## src/rtl/mem_pkg.sv

```systemverilog
// Shared memory-port definitions: op encodings, arbiter states and the alignment rule
// used by every requester-facing block on the RAM port.
package mem_pkg;

  localparam logic [1:0] MEM_OP_READ = 2'b00;
  localparam logic [1:0] MEM_OP_SB   = 2'b01;
  localparam logic [1:0] MEM_OP_SH   = 2'b10;
  localparam logic [1:0] MEM_OP_SW   = 2'b11;

  typedef enum logic [1:0] {
    ARB_IDLE,
    ARB_ACCESS,
    ARB_RESP
  } arb_state_e;

  function automatic logic is_misaligned(input logic [1:0] op, input logic [1:0] a);
    return ((op == MEM_OP_SH) && a[0]) || ((op == MEM_OP_SW) && (a != 2'b00));
  endfunction

endpackage

```

## src/rtl/rr_pick.sv

```systemverilog
// Combinational round-robin picker: first asserted request at or after ptr, wrapping
// modulo N_REQ.
module rr_pick #(
  parameter int unsigned N_REQ = 2,
  parameter int unsigned IDX_W = $clog2(N_REQ)
) (
  input  logic [N_REQ-1:0] req,
  input  logic [IDX_W-1:0] ptr,
  output logic             any,
  output logic [IDX_W-1:0] winner
);

  int unsigned idx;

  always_comb begin
    any    = 1'b0;
    winner = '0;
    idx    = 0;
    for (int unsigned i = 0; i < N_REQ; i++) begin
      idx = (32'(ptr) + i) % N_REQ;
      if (!any && req[idx[IDX_W-1:0]]) begin
        any    = 1'b1;
        winner = idx[IDX_W-1:0];
      end
    end
  end

endmodule

```

## src/rtl/ram_port_arbiter.sv

```systemverilog
// Round-robin arbiter sharing one RAM port among N_REQ requesters; one latched
// transaction at a time, misaligned stores answered with err and no RAM access.
module ram_port_arbiter
  import mem_pkg::*;
#(
  parameter int unsigned N_REQ  = 2,
  parameter int unsigned ADDR_W = 15
) (
  input  logic                    clk,
  input  logic                    rst,
  input  logic [N_REQ-1:0]        req,
  input  logic [N_REQ*ADDR_W-1:0] req_addr,
  input  logic [N_REQ*2-1:0]      req_op,
  input  logic [N_REQ*32-1:0]     req_wdata,
  output logic [N_REQ-1:0]        ack,
  output logic                    err,
  output logic [31:0]             rdata,
  output logic [ADDR_W-1:0]       ram_addr,
  output logic                    ram_cs,
  output logic [1:0]              ram_op,
  output logic [31:0]             ram_wdata,
  input  logic [31:0]             ram_rdata
);

  localparam int unsigned IDX_W = $clog2(N_REQ);

  arb_state_e         state_q;
  logic [IDX_W-1:0]   ptr_q, win_q;
  logic [ADDR_W-1:0]  addr_q;
  logic [1:0]         op_q;
  logic [31:0]        wdata_q, rdata_q;
  logic               err_q;

  logic               pick_any;
  logic [IDX_W-1:0]   pick_idx, ptr_next;
  logic [ADDR_W-1:0]  sel_addr;
  logic [1:0]         sel_op;
  logic [31:0]        sel_wdata;

  rr_pick #(
    .N_REQ (N_REQ),
    .IDX_W (IDX_W)
  ) u_rr_pick (
    .req    (req),
    .ptr    (ptr_q),
    .any    (pick_any),
    .winner (pick_idx)
  );

  always_comb begin
    sel_addr  = req_addr[pick_idx*ADDR_W +: ADDR_W];
    sel_op    = req_op[pick_idx*2 +: 2];
    sel_wdata = req_wdata[pick_idx*32 +: 32];
    ptr_next  = (pick_idx == IDX_W'(N_REQ - 1)) ? '0 : pick_idx + 1'b1;
  end

  always_ff @(posedge clk) begin
    if (rst) begin
      state_q <= ARB_IDLE;
      ptr_q   <= '0;
      win_q   <= '0;
      addr_q  <= '0;
      op_q    <= MEM_OP_READ;
      wdata_q <= '0;
      err_q   <= 1'b0;
      rdata_q <= '0;
    end else begin
      case (state_q)
        ARB_IDLE: begin
          if (pick_any) begin
            win_q   <= pick_idx;
            ptr_q   <= ptr_next;
            addr_q  <= sel_addr;
            op_q    <= sel_op;
            wdata_q <= sel_wdata;
            // Cleared here so an error response never shows a stale read word.
            rdata_q <= '0;
            if (is_misaligned(sel_op, sel_addr[1:0])) begin
              err_q   <= 1'b1;
              state_q <= ARB_RESP;
            end else begin
              err_q   <= 1'b0;
              state_q <= ARB_ACCESS;
            end
          end
        end
        ARB_ACCESS: begin
          rdata_q <= (op_q == MEM_OP_READ) ? ram_rdata : '0;
          state_q <= ARB_RESP;
        end
        ARB_RESP: state_q <= ARB_IDLE;
        default:  state_q <= ARB_IDLE;
      endcase
    end
  end

  always_comb begin
    ack       = '0;
    err       = 1'b0;
    rdata     = '0;
    ram_addr  = '0;
    ram_op    = MEM_OP_READ;
    ram_wdata = '0;
    if (state_q == ARB_RESP) begin
      ack[win_q] = 1'b1;
      err        = err_q;
      rdata      = rdata_q;
    end
    if (state_q == ARB_ACCESS) begin
      ram_addr  = addr_q;
      ram_op    = op_q;
      ram_wdata = wdata_q;
    end
  end

  // A store caught by reset in its ACCESS cycle must not commit.
  assign ram_cs = (state_q == ARB_ACCESS) && !rst;

endmodule

```

## config.mk

```make
export PLATFORM = asap7
export DESIGN_NAME = ram_port_arbiter
export DESIGN_NICKNAME = d
export VERILOG_FILES = /design/src/rtl/mem_pkg.sv /design/src/rtl/rr_pick.sv /design/src/rtl/ram_port_arbiter.sv
export SDC_FILE = /design/constraint.sdc
export NUM_CORES = 1
export LEC_CHECK = 0
export ABC_CLOCK_PERIOD_IN_PS = 670
export BUFFER_PORTS_ARGS = -buffer_cell BUFx2_ASAP7_75t_R
export CORE_MARGIN = 1
export CORE_UTILIZATION = 53
export CORNER = TC
export DETAILED_ROUTE_END_ITERATION = 10
export HOLD_SLACK_MARGIN = 3.0
export PLACE_DENSITY = 0.95
export SYNTH_ARGS = -nofsm -noshare
export SYNTH_HDL_FRONTEND = slang
export SYNTH_SLANG_ARGS = --single-unit
export TNS_END_PERCENT = 20
```

## constraint.sdc

```tcl
# times in ps, capacitances in fF
create_clock -name clk -period 670 [get_ports clk]
set_clock_uncertainty 20 [all_clocks]
set_input_delay 134 -clock clk [delete_from_list [all_inputs] [get_ports clk]]
set_output_delay 134 -clock clk [all_outputs]
set_load 5 [all_outputs]
```

## asap7_excerpts/config.mk

```make
# Some lines of asap7/config.mk
# The design's config.mk overrides what is set with ?=.
export DONT_USE_CELLS          = *x1p*_ASAP7* *xp*_ASAP7*
export DONT_USE_CELLS          += SDF* ICG*
export IO_PLACER_H             ?= M4
export IO_PLACER_V             ?= M5
export PLACE_DENSITY ?= 0.60
export MIN_ROUTING_LAYER       ?= M2
export MIN_CLK_ROUTING_LAYER   ?= M4
export MAX_ROUTING_LAYER       ?= M7
```

## asap7_excerpts/tech.lef

```lef
# Some lines of asap7/lef/asap7_tech_1x_201209.lef
LAYER M2
  TYPE ROUTING ;
  DIRECTION HORIZONTAL ;
  WIDTH 0.018 ;
  PITCH 0.045 0.036 ;
END M2
LAYER M3
  TYPE ROUTING ;
  DIRECTION VERTICAL ;
  PITCH 0.036 ;
  WIDTH 0.018 ;
END M3
LAYER M4
  TYPE ROUTING ;
  DIRECTION HORIZONTAL ;
  PITCH 0.048 ;
  WIDTH 0.024 ;
END M4
LAYER M5
  TYPE ROUTING ;
  DIRECTION VERTICAL ;
  PITCH 0.048 ;
  WIDTH 0.024 ;
END M5
LAYER M6
  TYPE ROUTING ;
  DIRECTION HORIZONTAL ;
  PITCH 0.064 ;
  WIDTH 0.032 ;
END M6
LAYER M7
  TYPE ROUTING ;
  DIRECTION VERTICAL ;
  PITCH 0.064 ;
  WIDTH 0.032 ;
  TYPE ROUTING ;
  DIRECTION VERTICAL ;
END M7
# Some lines of asap7/lef/asap7sc7p5t_28_R_1x_220121a.lef
SITE asap7sc7p5t
  CLASS CORE ;
  SIZE 0.054 BY 0.270 ;
END asap7sc7p5t
```

## asap7_excerpts/setRC.tcl

```tcl
# Some lines of asap7/setRC.tcl
# Resistance in kohm and capacitance in fF, per um of wire. Final timing uses extracted values instead.
set_layer_rc -layer M2 -resistance 4.62311E-02 -capacitance 1.84542E-01
set_layer_rc -layer M3 -resistance 3.63251E-02 -capacitance 1.53955E-01
set_layer_rc -layer M4 -resistance 2.03083E-02 -capacitance 1.89434E-01
set_layer_rc -layer M5 -resistance 1.93005E-02 -capacitance 1.71593E-01
set_layer_rc -layer M6 -resistance 1.18619E-02 -capacitance 1.76146E-01
set_layer_rc -layer M7 -resistance 1.25311E-02 -capacitance 1.47030E-01
set_wire_rc -signal -resistance 3.23151E-02 -capacitance 1.73323E-01
set_wire_rc -clock -resistance 5.13971E-02 -capacitance 1.44549E-01
```

## asap7_excerpts/cells.lib

```liberty
/* Excerpt of the cell library that the flow read, with its values unchanged. It holds, for a
   selection of cell families, the type with the most total area after synthesis of run 1. Some
   cells of the worst setup path after synthesis of run 1 are included. Delay tables are given for
   some arcs of that path. All files have the units and conditions of the first. Everything else is
   left out. */
/* asap7/lib/NLDM/asap7sc7p5t_AO_RVT_TT_nldm_211120.lib.gz */
library (asap7sc7p5t_AO_RVT_TT_nldm_211120) {
  delay_model : table_lookup;
  capacitive_load_unit (1,ff);
  leakage_power_unit : "1pW";
  time_unit : "1ps";
  voltage_unit : "1V";
  nom_temperature : 25;
  nom_voltage : 0.7;
  operating_conditions (PVT_0P7V_25C) {
    process : 1;
    temperature : 25;
    voltage : 0.7;
  }
  cell (AO222x2_ASAP7_75t_R) {
    area : 0.17496;
    leakage_power () {
      value : 205.099;
    }
    pin (Y) {
      direction : output;
      function : "(A1 * A2) + (B1 * B2) + (C1 * C2)";
    }
    pin (A1) {
      direction : input;
      capacitance : 0.547959;
    }
    pin (A2) {
      direction : input;
      capacitance : 0.514666;
    }
    pin (B1) {
      direction : input;
      capacitance : 0.544398;
    }
    pin (B2) {
      direction : input;
      capacitance : 0.499046;
    }
    pin (C1) {
      direction : input;
      capacitance : 0.589144;
    }
    pin (C2) {
      direction : input;
      capacitance : 0.545787;
    }
  }
}
/* asap7/lib/NLDM/asap7sc7p5t_INVBUF_RVT_TT_nldm_220122.lib.gz */
library (asap7sc7p5t_INVBUF_RVT_TT_nldm_211120) {
  lu_table_template (delay_template_7x7_x1) {
    variable_1 : input_net_transition;
    variable_2 : total_output_net_capacitance;
  }
  cell (BUFx2_ASAP7_75t_R) {
    area : 0.0729;
    pin (Y) {
      direction : output;
      function : "A";
      timing () {
        related_pin : "A";
        timing_sense : positive_unate;
        timing_type : combinational;
        cell_rise (delay_template_7x7_x1) {
          index_1 ("5, 10, 20, 40, 80, 160, 320");
          index_2 ("1.44, 2.88, 5.76, 11.52, 23.04, 46.08, 92.16");
          values ( \
            "17.1391, 20.4947, 26.5415, 38.1179, 60.9729, 106.576, 197.685", \
            "18.9382, 22.2233, 28.3809, 39.8884, 62.7182, 108.327, 199.436", \
            "22.2077, 25.515, 31.5351, 43.0399, 65.9169, 111.526, 202.637", \
            "27.6291, 31.04, 37.1229, 48.6769, 71.4952, 117.088, 208.215", \
            "34.9755, 38.488, 44.615, 56.2311, 79.1033, 124.755, 215.846", \
            "44.65, 48.4698, 54.6971, 66.3408, 89.2373, 135.164, 226.117", \
            "56.8816, 61.3067, 67.9985, 79.7046, 102.412, 148.057, 239.265" \
          );
        }
      }
    }
    pin (A) {
      direction : input;
      capacitance : 0.534279;
    }
  }
  cell (INVx1_ASAP7_75t_R) {
    area : 0.04374;
    leakage_power () {
      value : 51.1588;
    }
    pin (Y) {
      direction : output;
      function : "!A";
      timing () {
        related_pin : "A";
        timing_sense : negative_unate;
        timing_type : combinational;
        cell_rise (delay_template_7x7_x1) {
          index_1 ("5, 10, 20, 40, 80, 160, 320");
          index_2 ("0.72, 1.44, 2.88, 5.76, 11.52, 23.04, 46.08");
          values ( \
            "6.90715, 9.84125, 15.5755, 26.9756, 49.6911, 95.0852, 185.841", \
            "8.69936, 11.6159, 17.3129, 28.738, 51.4415, 96.774, 187.526", \
            "11.5932, 15.2686, 21.1646, 32.4575, 55.0418, 100.506, 191.151", \
            "15.6899, 20.6986, 28.2361, 39.9619, 62.513, 107.798, 198.791", \
            "21.0838, 28.1233, 38.7407, 54.3196, 77.9532, 123.03, 213.516", \
            "28.5652, 38.3047, 53.061, 74.7708, 106.1, 154.007, 243.749", \
            "38.8422, 52.0426, 72.259, 102.852, 146.785, 210.057, 305.864" \
          );
        }
      }
    }
    pin (A) {
      direction : input;
      capacitance : 0.619928;
    }
  }
}
/* asap7/lib/NLDM/asap7sc7p5t_SEQ_RVT_TT_nldm_220123.lib */
library (asap7sc7p5t_SEQ_RVT_TT_nldm_220123) {
  cell (DFFHQNx1_ASAP7_75t_R) {
    area : 0.2916;
    leakage_power () {
      value : 229.737;
    }
    pin (QN) {
      direction : output;
      function : "IQN";
    }
    pin (CLK) {
      direction : input;
      capacitance : 0.474736;
    }
    pin (D) {
      direction : input;
      capacitance : 0.558822;
    }
    ff (IQN,IQNN) {
      clocked_on : "CLK";
      next_state : "!D";
    }
  }
}
/* asap7/lib/NLDM/asap7sc7p5t_SIMPLE_RVT_TT_nldm_211120.lib.gz */
library (asap7sc7p5t_SIMPLE_RVT_TT_nldm_211120) {
  lu_table_template (delay_template_7x7_x1) {
    variable_1 : input_net_transition;
    variable_2 : total_output_net_capacitance;
  }
  cell (AND3x1_ASAP7_75t_R) {
    area : 0.08748;
    leakage_power () {
      value : 100.76;
    }
    pin (Y) {
      direction : output;
      function : "(A * B * C)";
      timing () {
        related_pin : "C";
        timing_sense : positive_unate;
        timing_type : combinational;
        cell_rise (delay_template_7x7_x1) {
          index_1 ("5, 10, 20, 40, 80, 160, 320");
          index_2 ("0.72, 1.44, 2.88, 5.76, 11.52, 23.04, 46.08");
          values ( \
            "23.3016, 27.0503, 33.5195, 45.324, 68.1895, 113.614, 204.341", \
            "24.2844, 28.0267, 34.4878, 46.3021, 69.1707, 114.61, 205.326", \
            "26.0358, 29.7683, 36.2138, 48.0218, 70.8849, 116.319, 207.043", \
            "28.9377, 32.7618, 39.3041, 51.1692, 74.0579, 119.489, 210.214", \
            "33.3822, 37.2865, 43.9505, 56.0574, 79.0223, 124.483, 215.224", \
            "39.6781, 43.7865, 50.6245, 62.7533, 85.8418, 131.498, 222.377", \
            "48.1156, 52.6303, 59.9047, 72.4038, 95.6326, 141.312, 232.267" \
          );
        }
      }
    }
    pin (A) {
      direction : input;
      capacitance : 0.589755;
    }
    pin (B) {
      direction : input;
      capacitance : 0.553015;
    }
    pin (C) {
      direction : input;
      capacitance : 0.55229;
    }
  }
}
```

* The excerpt's cells in the synthesized netlist of run 1
Cells by type:
- DFFHQNx1 | count 86, area 25.078 sq um
- AO222x2 | count 45, area 7.873 sq um
- AND3x1 | count 84, area 7.348 sq um
- INVx1 | count 80, area 3.499 sq um
- BUFx2 | count 38, area 2.770 sq um
- types not in the excerpt (19) | count 163, area 18.706 sq um
- all cells | count 496, area 65.275 sq um

* Slew, load and delay along the worst setup path after synthesis of run 1
No wires, ideal clock.
Launch: kind in2out, input arrival 134.0 ps
Arc by arc:
- INVx1 | arc A->Y, edges fall->rise, input transition 0.0 ps, load 2.09 fF, arc delay 10.7 ps
- BUFx2 | arc A->Y, edges rise->rise, input transition 20.1 ps, load 5.90 fF, arc delay 31.9 ps
- AND3x1 | arc C->Y, edges rise->rise, input transition 29.6 ps, load 5.00 fF, arc delay 46.4 ps
End of the path: arrival 222.9 ps, data required time 516.0 ps, slack 293.1 ps

==> results of run 1 <==
## Yosys cell counts (all sizes together), types with 2 or more instances
| cell | n |
|---|---|
| AO22 | 32 |
| INV | 82 |
| AND2 | 78 |
| OA21 | 3 |
| AOI211 | 2 |
| AND3 | 85 |
| AO222 | 45 |
| AO32 | 2 |
| DFFHQN | 86 |
| BUF | 49 |
| AO21 | 7 |
| OA211 | 5 |
| NOR2 | 10 |
| NAND2 | 7 |
## per-layer routing
layer	global-route usage (%)	up-vias	wire length, µm
M1	-	2093	-
M2	22.7	2701	492
M3	20.9	474	717
M4	3.93	160	201
M5	7.07	2	176
M6	0	2	0
M7	0	-	0
## worst register-to-register path: stages, from the launching register on
cell and delay [ps]:
DFFHQNx1_ASAP7_75t_R 60, INVx2_ASAP7_75t_R 63, OR3x1_ASAP7_75t_R 105, BUFx3_ASAP7_75t_R 78
AO222x2_ASAP7_75t_R 63, AND2x4_ASAP7_75t_R 21
## area by class of cell
| cell class | count | area [µm²] |
|---|---|---|
| clock inverter | 1 | 0.0729 |
| timing repair buffer | 222 | 16.2 |
| tap | 80 | 2.33 |
| multi-input combinational | 279 | 32.0 |
| sequential | 86 | 25.1 |
| inverter | 82 | 3.63 |
| clock buffer | 15 | 1.79 |
| fill | 566 | 38.4 |
## cell families (layout without fill, tap and decap cells)
family | Yosys count | in the layout | synth area share, %
AO/OA/AOI/OAI | 97 | 97 | 21.9
buffers and inverters | 131 | 320 | 12.6
flip-flops | 86 | 86 | 38.4
AND/OR/NAND/NOR | 182 | 182 | 27.1
## flip-flops by register name, indices dropped and copies added, names as in the netlist
signal,cells
rdata_q,32
wdata_q,32
addr_q,15
op_q,2
state_q,2
err_q,1
ptr_q,1
win_q,1
## path summary, 6_finish.rpt
check,startpoint,to,slack [ps],depth (start not counted)
hold / removal,ptr_q,ptr_q,52,1
hold reg to reg,ptr_q,ptr_q,52,1
setup reg to reg,state_q[0],addr_q[11],258,5
setup / recovery,state_q[0],ram_op[0],199,4
## where the power goes
part	internal, mW	leakage, nW	switching, mW
combinational	0.0553	54.7	0.0595
clock	0.0481	2.31	0.0496
sequential	0.172	19.2	0.00516
total	0.275	76.2	0.114
## through the flow
step                      hold WS [ps]  area [µm²]  instances  setup WS (ps)
after floorplan                   44.3        65.3        496            293
after global placement            50.8        79.3        749            240
after detailed placement          50.4        79.3        749            233
after CTS                         51.4        81.2        765            194
after global routing              54.5        81.2        765            183
final                             51.7        81.2        765            199
==> metrics.log, run 1 <==
INFO  metric cells_taking_the_most_area_after_synthesis = DFFHQNx1_ASAP7_75t_R (38%), AO222x2_ASAP7_75t_R (12%), AND3x1_ASAP7_75t_R (11%)
INFO  metric grt_start_max_net_pins = 58
INFO  metric tritoncts = built
INFO  metric vdd.ir_drop.worst = 2.89 mV
INFO  metric synth_warnings = 1
INFO  metric post_cts.resized_instances = 0
INFO  metric finalWorstPathRequiredPeriod = 471 ps
INFO  metric initial_utilization = 54.6%
INFO  metric final_layout_size_suffix_gt1_share = 54.5%
INFO  metric fin_setup_tns = 0 ps
INFO  metric worstHoldPathType = flop to flop
INFO  metric power-per-cell-area = 4800 nW/µm²
INFO  metric dp_hpwl = 1190 µm
INFO  metric post_drt_via_cell_ratio = 7.10
INFO  metric run_status = complete, no violations
INFO  metric top_cell_family_by_delay_on_the_critical_path = buffers and inverters
INFO  metric antenna_cells_inserted = 0
INFO  metric crit_path_top_delay_cell = NAND2x1_ASAP7_75t_R
INFO  metric cts.reportedPaths.clkPinSlew = 24 ps
INFO  metric finalWirelength = 1590 µm
INFO  metric final_common_cell = BUFx2_ASAP7_75t_R
INFO  metric clock-root-buffer = BUFx4_ASAP7_75t_R
INFO  metric ys_types = 24
INFO  metric crit_path_kind = flop to output pin
INFO  metric crit_path_start_kind = flop
INFO  metric globalRoute.totalOverflow = 0
INFO  metric synth_top_area_share = 38.4%
INFO  metric dieArea = 172 µm²
INFO  metric cap_viol_max_count = 0
INFO  metric remaining_drc_errors = 0
INFO  metric power_leakage = 76.2 nW
INFO  metric drt_iter0_drc = 126
INFO  metric std_cell_rows = 40
INFO  metric critPathCaptureType = output pin
INFO  metric dr.pass1.iters = 4
INFO  metric postSynth.asyncResetShare = 0%
INFO  metric grt_first_pass_wirelength = 2440 µm
INFO  metric hold_buffers = 0
INFO  metric top_level_ports = 219
INFO  metric critPathRequiredTime = 516 ps
INFO  metric die_boundary_height = 13.1 µm
INFO  metric worst_path_largest_cell_delay = 71 ps
INFO  metric path_cells = INVx2 -> NAND2x1 -> NOR2x1 -> BUFx2
INFO  metric floorplan.die.width = 13.1 µm
INFO  metric total_power = 389 µW
INFO  metric final_estimated_routing_congestion_in_global_placement = 0.556
INFO  metric drt-wirelength-per-cell = 2.07 µm
INFO  metric slew-limit-headroom = 37.6%
INFO  metric num-nets-final = 814
INFO  metric crit_buf_inv = 2
INFO  metric ant_nets = 0
INFO  metric vias_in_the_first_global_route = 5211
INFO  metric layout_common_cells = BUFx2_ASAP7_75t_R (218), DFFHQNx1_ASAP7_75t_R (86), AND3x1_ASAP7_75t_R (84), INVx1_ASAP7_75t_R (79), AND2x2_ASAP7_75t_R (48)
INFO  metric finalHoldViolations = 0
INFO  metric cts_sinks = 86
INFO  metric synthesis.area_per_instance = 0.132 µm²
INFO  metric max_slew_violation_count = 0
INFO  metric crit_path_max_fanout = 49
INFO  metric sequential_share_of_the_synthesized_area = 38.4%
INFO  metric maxClockFrequency = 2.12 GHz
INFO  metric finalSetupViolations = 0
INFO  metric synth_seq_cells = 86
INFO  metric number_of_buffers_on_the_longest_clock_path = 2
INFO  metric synth_nets = 630
INFO  metric timing.critical_path.arrival = 317 ps
INFO  metric h_tree_depth_reported_by_cts = 3
INFO  metric postCtsSetupBuffers = 0
INFO  metric postLayoutCoreUtil = 67.9%
INFO  metric placement.io_buffers = 218
INFO  metric num_vias = 5432
INFO  metric clk-insertion-delay-late = 62 ps
INFO  metric gr-usage-all-layers = 11.0%
INFO  metric area.growth.synth_to_final = 24.3%
INFO  metric netlist_area = 65.3 µm²
INFO  metric worst_pin_slew = 200 ps
INFO  metric final_min_period_over_clock_period = 70.4%
INFO  metric yosysTopAreaCell = DFFHQNx1_ASAP7_75t_R
INFO  metric rsz0062_at_grt = false
INFO  metric number_of_cells_produced_by_synthesis = 496
INFO  metric tritoncts.num_buffers = 9
INFO  metric core_region_area = 120 µm²
INFO  metric synth_top_flop_cell = DFFHQNx1_ASAP7_75t_R
Note: power is estimated with default switching activity, not from simulation.
==> run 2, diff against run 1 <==
--- a/config.mk
+++ b/config.mk
@@ -5,14 +5,14 @@
 export SDC_FILE = /design/constraint.sdc
 export NUM_CORES = 1
 export LEC_CHECK = 0
-export ABC_CLOCK_PERIOD_IN_PS = 670
+export ABC_CLOCK_PERIOD_IN_PS = 400
 export BUFFER_PORTS_ARGS = -buffer_cell BUFx2_ASAP7_75t_R
 export CORE_MARGIN = 1
-export CORE_UTILIZATION = 53
+export CORE_UTILIZATION = 45
 export CORNER = TC
 export DETAILED_ROUTE_END_ITERATION = 10
 export HOLD_SLACK_MARGIN = 3.0
-export PLACE_DENSITY = 0.95
+export PLACE_DENSITY = 0.87
 export SYNTH_ARGS = -nofsm -noshare
 export SYNTH_HDL_FRONTEND = slang
 export SYNTH_SLANG_ARGS = --single-unit
==> constraint.sdc (replaced) <==
# times in ps, capacitances in fF
create_clock -name clk -period 400 [get_ports clk]
set_clock_uncertainty 20 [all_clocks]
set_input_delay 80 -clock clk [delete_from_list [all_inputs] [get_ports clk]]
set_output_delay 80 -clock clk [all_outputs]
set_load 5 [all_outputs]
==> metrics.log, run 2 (synthesis gave the netlist of run 1 again) <==
INFO  metric min_to = ptr_q
INFO  metric min_from = rst
INFO  metric max_slew_violation_count = 0
INFO  metric worst_path_largest_cell_delay = 70 ps
INFO  metric worstHoldPathType = input port to flop
INFO  metric number_of_buffers_on_the_longest_clock_path = 2
INFO  metric gr-usage-all-layers = 9.55%
INFO  metric top_level_ports = 219
INFO  metric vdd.ir_drop.worst = 2.22 mV
INFO  metric placement.io_buffers = 218
INFO  metric critPathRequiredTime = 300 ps
INFO  metric power_leakage = 76.5 nW
INFO  metric clock-root-buffer = BUFx4_ASAP7_75t_R
INFO  metric layout_top_registers = rdata_q x32, wdata_q x32, addr_q x15
INFO  metric dp_hpwl = 1190 µm
INFO  metric critical_path.reg2reg.endpoint = rdata_q[10]
INFO  metric slew-limit-headroom = 43.8%
INFO  metric crit_buf_inv = 3
INFO  metric clk-insertion-delay-late = 63 ps
INFO  metric r2r-start = state_q[0]
INFO  metric total_power = 627 µW
INFO  metric ant_nets = 0
INFO  metric final_layout_size_suffix_gt1_share = 54.7%
INFO  metric grt_first_pass_wirelength = 2430 µm
INFO  metric dr.pass1.iters = 4
INFO  metric initial_utilization = 45.8%
INFO  metric cts_sinks = 86
INFO  metric num-nets-final = 819
INFO  metric critPathCaptureType = output pin
INFO  metric final_min_period_over_clock_period = 95.6%
INFO  metric crit_path_kind = flop to output pin
INFO  metric run_status = complete, no violations
INFO  metric die_boundary_height = 14.0 µm
INFO  metric dieArea = 197 µm²
INFO  metric std_cell_rows = 44
INFO  metric h_tree_depth_reported_by_cts = 3
INFO  metric grt_start_max_net_pins = 85
INFO  metric finalHoldViolations = 0
INFO  metric tritoncts = built
INFO  metric depth_of_the_worst_register_to_register_path = 4
INFO  metric globalRoute.totalOverflow = 0
INFO  metric fin_setup_tns = 0 ps
INFO  metric drt-wirelength-per-cell = 2.02 µm
INFO  metric cap_viol_max_count = 0
INFO  metric remaining_drc_errors = 0
INFO  metric final_common_cell = BUFx2_ASAP7_75t_R
INFO  metric worst_hold_check_slack = 17.5 ps
INFO  metric crit_path_top_delay_cell = DFFHQNx1_ASAP7_75t_R
INFO  metric finalWorstPathRequiredPeriod = 382 ps
INFO  metric post_drt_via_cell_ratio = 6.93
INFO  metric final_critical_path_setup_slack = 17.6 ps
INFO  metric crit_path_max_fanout = 27
INFO  metric worst_pin_slew = 180 ps
INFO  metric drt_iter0_drc = 150
INFO  metric min_path_cells = 2
INFO  metric vias_in_the_first_global_route = 5349
INFO  metric maxClockFrequency = 2.62 GHz
INFO  metric top_cell_family_by_delay_on_the_critical_path = buffers and inverters
INFO  metric worst_slack_at_placement = 57.1 ps
INFO  metric power-per-cell-area = 7690 nW/µm²
INFO  metric final_design_area_no_fill = 81.5 µm²
INFO  metric crit_path_start_kind = flop
INFO  metric postCtsSetupBuffers = 0
INFO  metric area.growth.synth_to_final = 24.9%
INFO  metric path_cells = INVx3 -> BUFx6f -> AND3x1 -> BUFx2
INFO  metric placedInstanceArea = 80.1 µm²
INFO  metric finalSetupViolations = 0
INFO  metric num_vias = 5380
INFO  metric layout_common_cells = BUFx2_ASAP7_75t_R (220), DFFHQNx1_ASAP7_75t_R (86), AND3x1_ASAP7_75t_R (84), INVx1_ASAP7_75t_R (79), AND2x2_ASAP7_75t_R (48)
INFO  metric core_region_area = 142 µm²
INFO  metric rrSetupSlack = 67 ps
INFO  metric final_estimated_routing_congestion_in_global_placement = 0.587
INFO  metric floorplan.die.width = 14.0 µm
INFO  metric cts.reportedPaths.clkPinSlew = 24 ps
INFO  metric finalWirelength = 1570 µm
INFO  metric antenna_cells_inserted = 0
INFO  metric rsz0062_at_grt = false
INFO  metric tritoncts.num_buffers = 9
INFO  metric timing.critical_path.arrival = 282 ps
run 2: cell types whose count changed in the layout (fill, tap and decap cells not counted), sizes merged:
cell	before	now
BUF	237	240
run 2: final cells by class:
| cell class | instances | area, µm² |
|---|---|---|
| Fill cell | 651 | 60.9 |
| Multi-Input combinational cell | 279 | 32.0 |
| Sequential cell | 86 | 25.1 |
| Timing Repair Buffer | 227 | 16.9 |
| Inverter | 82 | 3.65 |
| Tap cell | 88 | 2.57 |
| Clock buffer | 13 | 1.30 |
| Clock inverter | 1 | 0.0729 |
run 2: how the worst max path moves through the flow:
stage	startpoint	end	cells past startpoint
after global placement	req[1]	wdata_q[18]	6
after detailed placement	req[1]	wdata_q[18]	6
after global routing	state_q[0]	ram_wdata[0]	4
final	state_q[0]	ram_wdata[5]	4
after CTS	state_q[0]	ram_wdata[25]	4
after floorplan	state_q[0]	ram_cs	5
run 2: what timing repair did:
action	in CTS	in global routing
endpoints found under the setup margin	0	26
gates resized for setup	0	1
endpoints found under the hold margin	0	0
hold buffers	0	0
run 2: power by group:
group	internal, mW	total [mW]	switching, mW
logic	0.0953	0.195	0.0994
clock network	0.0556	0.135	0.0798
registers	0.288	0.297	0.00895
total	0.439	0.627	0.188
run 2: per-stage QoR:
| stage | cells | utilization, % |
|---|---|---|
| finish | 776 | 57.2 |
| global route | 776 | 57.2 |
| global placement | 762 | 56.3 |
| CTS | 776 | 57.2 |
| floorplan | 496 | - |
| detailed placement | 762 | 56.3 |
run 2: per-layer routing:
| metal | GRT usage, % | wire (µm) |
|---|---|---|
| M6 | 0 | 0 |
| M2 | 18.4 | 518 |
| M3 | 18.4 | 716 |
| M5 | 6.06 | 155 |
| M4 | 4.17 | 177 |
| M7 | 0 | 0 |
==> run 3, diff against run 2 <==
--- a/config.mk
+++ b/config.mk
@@ -12,8 +12,10 @@
 export CORNER = TC
 export DETAILED_ROUTE_END_ITERATION = 10
 export HOLD_SLACK_MARGIN = 3.0
-export PLACE_DENSITY = 0.87
+export PLACE_DENSITY = 0.86
 export SYNTH_ARGS = -nofsm -noshare
 export SYNTH_HDL_FRONTEND = slang
+export SYNTH_HIERARCHICAL = 1
+export SYNTH_MINIMUM_KEEP_SIZE = 0
 export SYNTH_SLANG_ARGS = --single-unit
 export TNS_END_PERCENT = 20
==> metrics.log, run 3 <==
INFO  metric initial_utilization = 45.7%
INFO  metric postSynth.asyncResetShare = 0%
INFO  metric maxClockFrequency = 2.58 GHz
INFO  metric die_boundary_height = 14.3 µm
INFO  metric grt_first_pass_wirelength = 2510 µm
INFO  metric placedInstanceArea = 83.9 µm²
INFO  metric final_common_cell = BUFx2_ASAP7_75t_R
INFO  metric dieArea = 205 µm²
INFO  metric floorplan.die.width = 14.3 µm
INFO  metric std_cell_rows = 45
INFO  metric drt-wirelength-per-cell = 1.90 µm
INFO  metric grt_start_max_net_pins = 56
INFO  metric fin_setup_tns = 0 ps
INFO  metric finalWirelength = 1570 µm
INFO  metric tritoncts.num_buffers = 9
INFO  metric gr-usage-all-layers = 9.37%
INFO  metric synth_top_cells_by_count = INVx1_ASAP7_75t_R (88), DFFHQNx1_ASAP7_75t_R (86), NAND2x1_ASAP7_75t_R (56)
INFO  metric finalWorstPathRequiredPeriod = 388 ps
INFO  metric synth_warnings = 33
INFO  metric crit_path_end = ram_wdata[15]
INFO  metric max_slew_violation_count = 0
INFO  metric finalSetupViolations = 0
INFO  metric area.growth.synth_to_final = 25.3%
INFO  metric crit_path_start_kind = flop
INFO  metric depth_of_the_worst_register_to_register_path = 4
INFO  metric synthesis.area_per_instance = 0.126 µm²
INFO  metric yosysTopAreaCell = DFFHQNx1_ASAP7_75t_R
INFO  metric cts_sinks = 86
INFO  metric postCtsSetupBuffers = 0
INFO  metric final_layout_size_suffix_gt1_share = 44.9%
INFO  metric final_estimated_routing_congestion_in_global_placement = 0.568
INFO  metric dr.pass1.iters = 3
INFO  metric timing.critical_path.arrival = 288 ps
INFO  metric number_of_buffers_on_the_longest_clock_path = 2
INFO  metric ys_types = 24
INFO  metric postLayoutCoreUtil = 57.3%
INFO  metric drt_iter0_drc = 187
INFO  metric run_status = complete, no violations
INFO  metric critical_path.reg2reg.endpoint = wdata_q[27]
INFO  metric r2r-start = state_q[1]
INFO  metric setup.worst_path.start = state_q[1]
INFO  metric num-nets-final = 866
INFO  metric final_design_area_no_fill = 85.4 µm²
INFO  metric ant_nets = 0
INFO  metric rsz0062_at_grt = false
INFO  metric synth_seq_cells = 86
INFO  metric layout_top_registers = rdata_q x32, wdata_q x32, addr_q x15
INFO  metric dp_hpwl = 1110 µm
INFO  metric worst_pin_slew = 211 ps
INFO  metric critPathCaptureType = output pin
INFO  metric h_tree_depth_reported_by_cts = 3
INFO  metric crit_path_kind = flop to output pin
INFO  metric crit_path_max_fanout = 48
INFO  metric finalHoldViolations = 0
INFO  metric sequential_share_of_the_synthesized_area = 36.8%
INFO  metric min_path_cells = 2
INFO  metric placement.io_buffers = 218
INFO  metric layout_common_cells = BUFx2_ASAP7_75t_R (220), INVx1_ASAP7_75t_R (88), DFFHQNx1_ASAP7_75t_R (86), NAND2x1_ASAP7_75t_R (56), NOR2x1_ASAP7_75t_R (51)
INFO  metric synth_nets = 676
INFO  metric clock-root-buffer = BUFx4_ASAP7_75t_R
INFO  metric vias_in_the_first_global_route = 5264
INFO  metric worstHoldPathType = input port to flop
INFO  metric final_min_period_over_clock_period = 97.1%
INFO  metric critPathRequiredTime = 300 ps
INFO  metric power-per-cell-area = 7380 nW/µm²
INFO  metric synth_top_flop_cell = DFFHQNx1_ASAP7_75t_R
INFO  metric number_of_cells_produced_by_synthesis = 542
INFO  metric cap_viol_max_count = 0
INFO  metric post_drt_via_cell_ratio = 6.47
INFO  metric vdd.ir_drop.worst = 2.70 mV
INFO  metric core_region_area = 149 µm²
INFO  metric slew-limit-headroom = 34.2%
INFO  metric top_level_ports = 219
INFO  metric library_cell_with_the_highest_instance_count_after_synthesis = INVx1_ASAP7_75t_R
INFO  metric remaining_drc_errors = 0
INFO  metric final.fill_count = 793
INFO  metric cts.reportedPaths.clkPinSlew = 24 ps
INFO  metric power_leakage = 70.6 nW
INFO  metric synth_top_area_share = 36.8%
INFO  metric netlist_area = 68.1 µm²
INFO  metric cells_taking_the_most_area_after_synthesis = DFFHQNx1_ASAP7_75t_R (37%), AOI211x1_ASAP7_75t_R (13%), OA211x2_ASAP7_75t_R (8.6%)
INFO  metric globalRoute.totalOverflow = 0
INFO  metric antenna_cells_inserted = 0
INFO  metric num_vias = 5338
INFO  metric tritoncts = built
INFO  metric clk-insertion-delay-late = 63 ps
INFO  metric rrSetupSlack = 90 ps
run 3: critical path, stage by stage, from the launching register on:
cell and delay, ps:
DFFHQNx1_ASAP7_75t_R 80, NAND2x1_ASAP7_75t_R 26, BUFx10_ASAP7_75t_R 38, NOR2x1_ASAP7_75t_R 24, BUFx2_ASAP7_75t_R 33
run 3: power breakdown:
group / total, mW / leakage, nW / internal (mW) / switching (mW)
Combinational: 0.181 / 49.8 / 0.0781 / 0.103
Sequential: 0.312 / 19.3 / 0.293 / 0.0191
Clock: 0.137 / 1.56 / 0.0556 / 0.0811
Total: 0.630 / 70.6 / 0.427 / 0.203
run 3: layout make-up:
type,count,area (µm²),area share [%]
well taps,90,2.62,3.07
clock buffers,13,1.30,1.52
flip-flops and latches,86,25.1,29.4
clock inverters,1,0.0729,0.0854
multi-input cells,319,35.3,41.4
repair buffers,227,17.0,20.0
inverters,89,3.94,4.61
run 3: routing by layer:
layer | up-vias | global-route usage (%) | wire length, µm
M4 | 99 | 6.41 | 245
M5 | 0 | 4.34 | 108
M6 | 0 | 0 | 0
M7 | - | 0 | 0
M2 | 2678 | 20.2 | 571
M1 | 2182 | - | -
M3 | 379 | 15.7 | 644
run 3: worst min-delay path by stage:
stage	from	endpoint	slack, ps
floorplan	addr_q[0]	addr_q[0]	39
global placement	wdata_q[23]	wdata_q[23]	40
detailed placement	wdata_q[31]	wdata_q[31]	40
CTS	rst	win_q	11
global route	rst	win_q	8
finish	rst	win_q	13
run 3: logic make-up after synthesis:
logic type             count (synthesis)  share of synthesized area [%]
AO/OA/AOI/OAI                        136                           28.1
flip-flops                            86                           36.8
AND/OR/NAND/NOR                      183                           23.8
buffers and inverters                137                           11.4
run 3: what timing repair did:
| item | CTS | global route |
|---|---|---|
| hold endpoints to repair | 0 | 0 |
| hold buffers | 0 | 0 |
| resized for setup | 0 | 2 |
| endpoints found under the setup margin | 0 | 29 |
run 3: through the flow:
| stage | worst slack [ps] | instances | total power [mW] | hold WS [ps] |
|---|---|---|---|---|
| final | 11.7 | 825 | 0.630 | 12.7 |
| after global routing | 2.76 | 825 | 0.651 | 7.74 |
| after CTS | 8.10 | 825 | 0.633 | 10.6 |
| after detailed placement | 79.0 | 811 | 0.503 | 39.9 |
| after global placement | 82.6 | 811 | 0.502 | 40.1 |
| after floorplan | 91.5 | 542 | 0.466 | 38.6 |
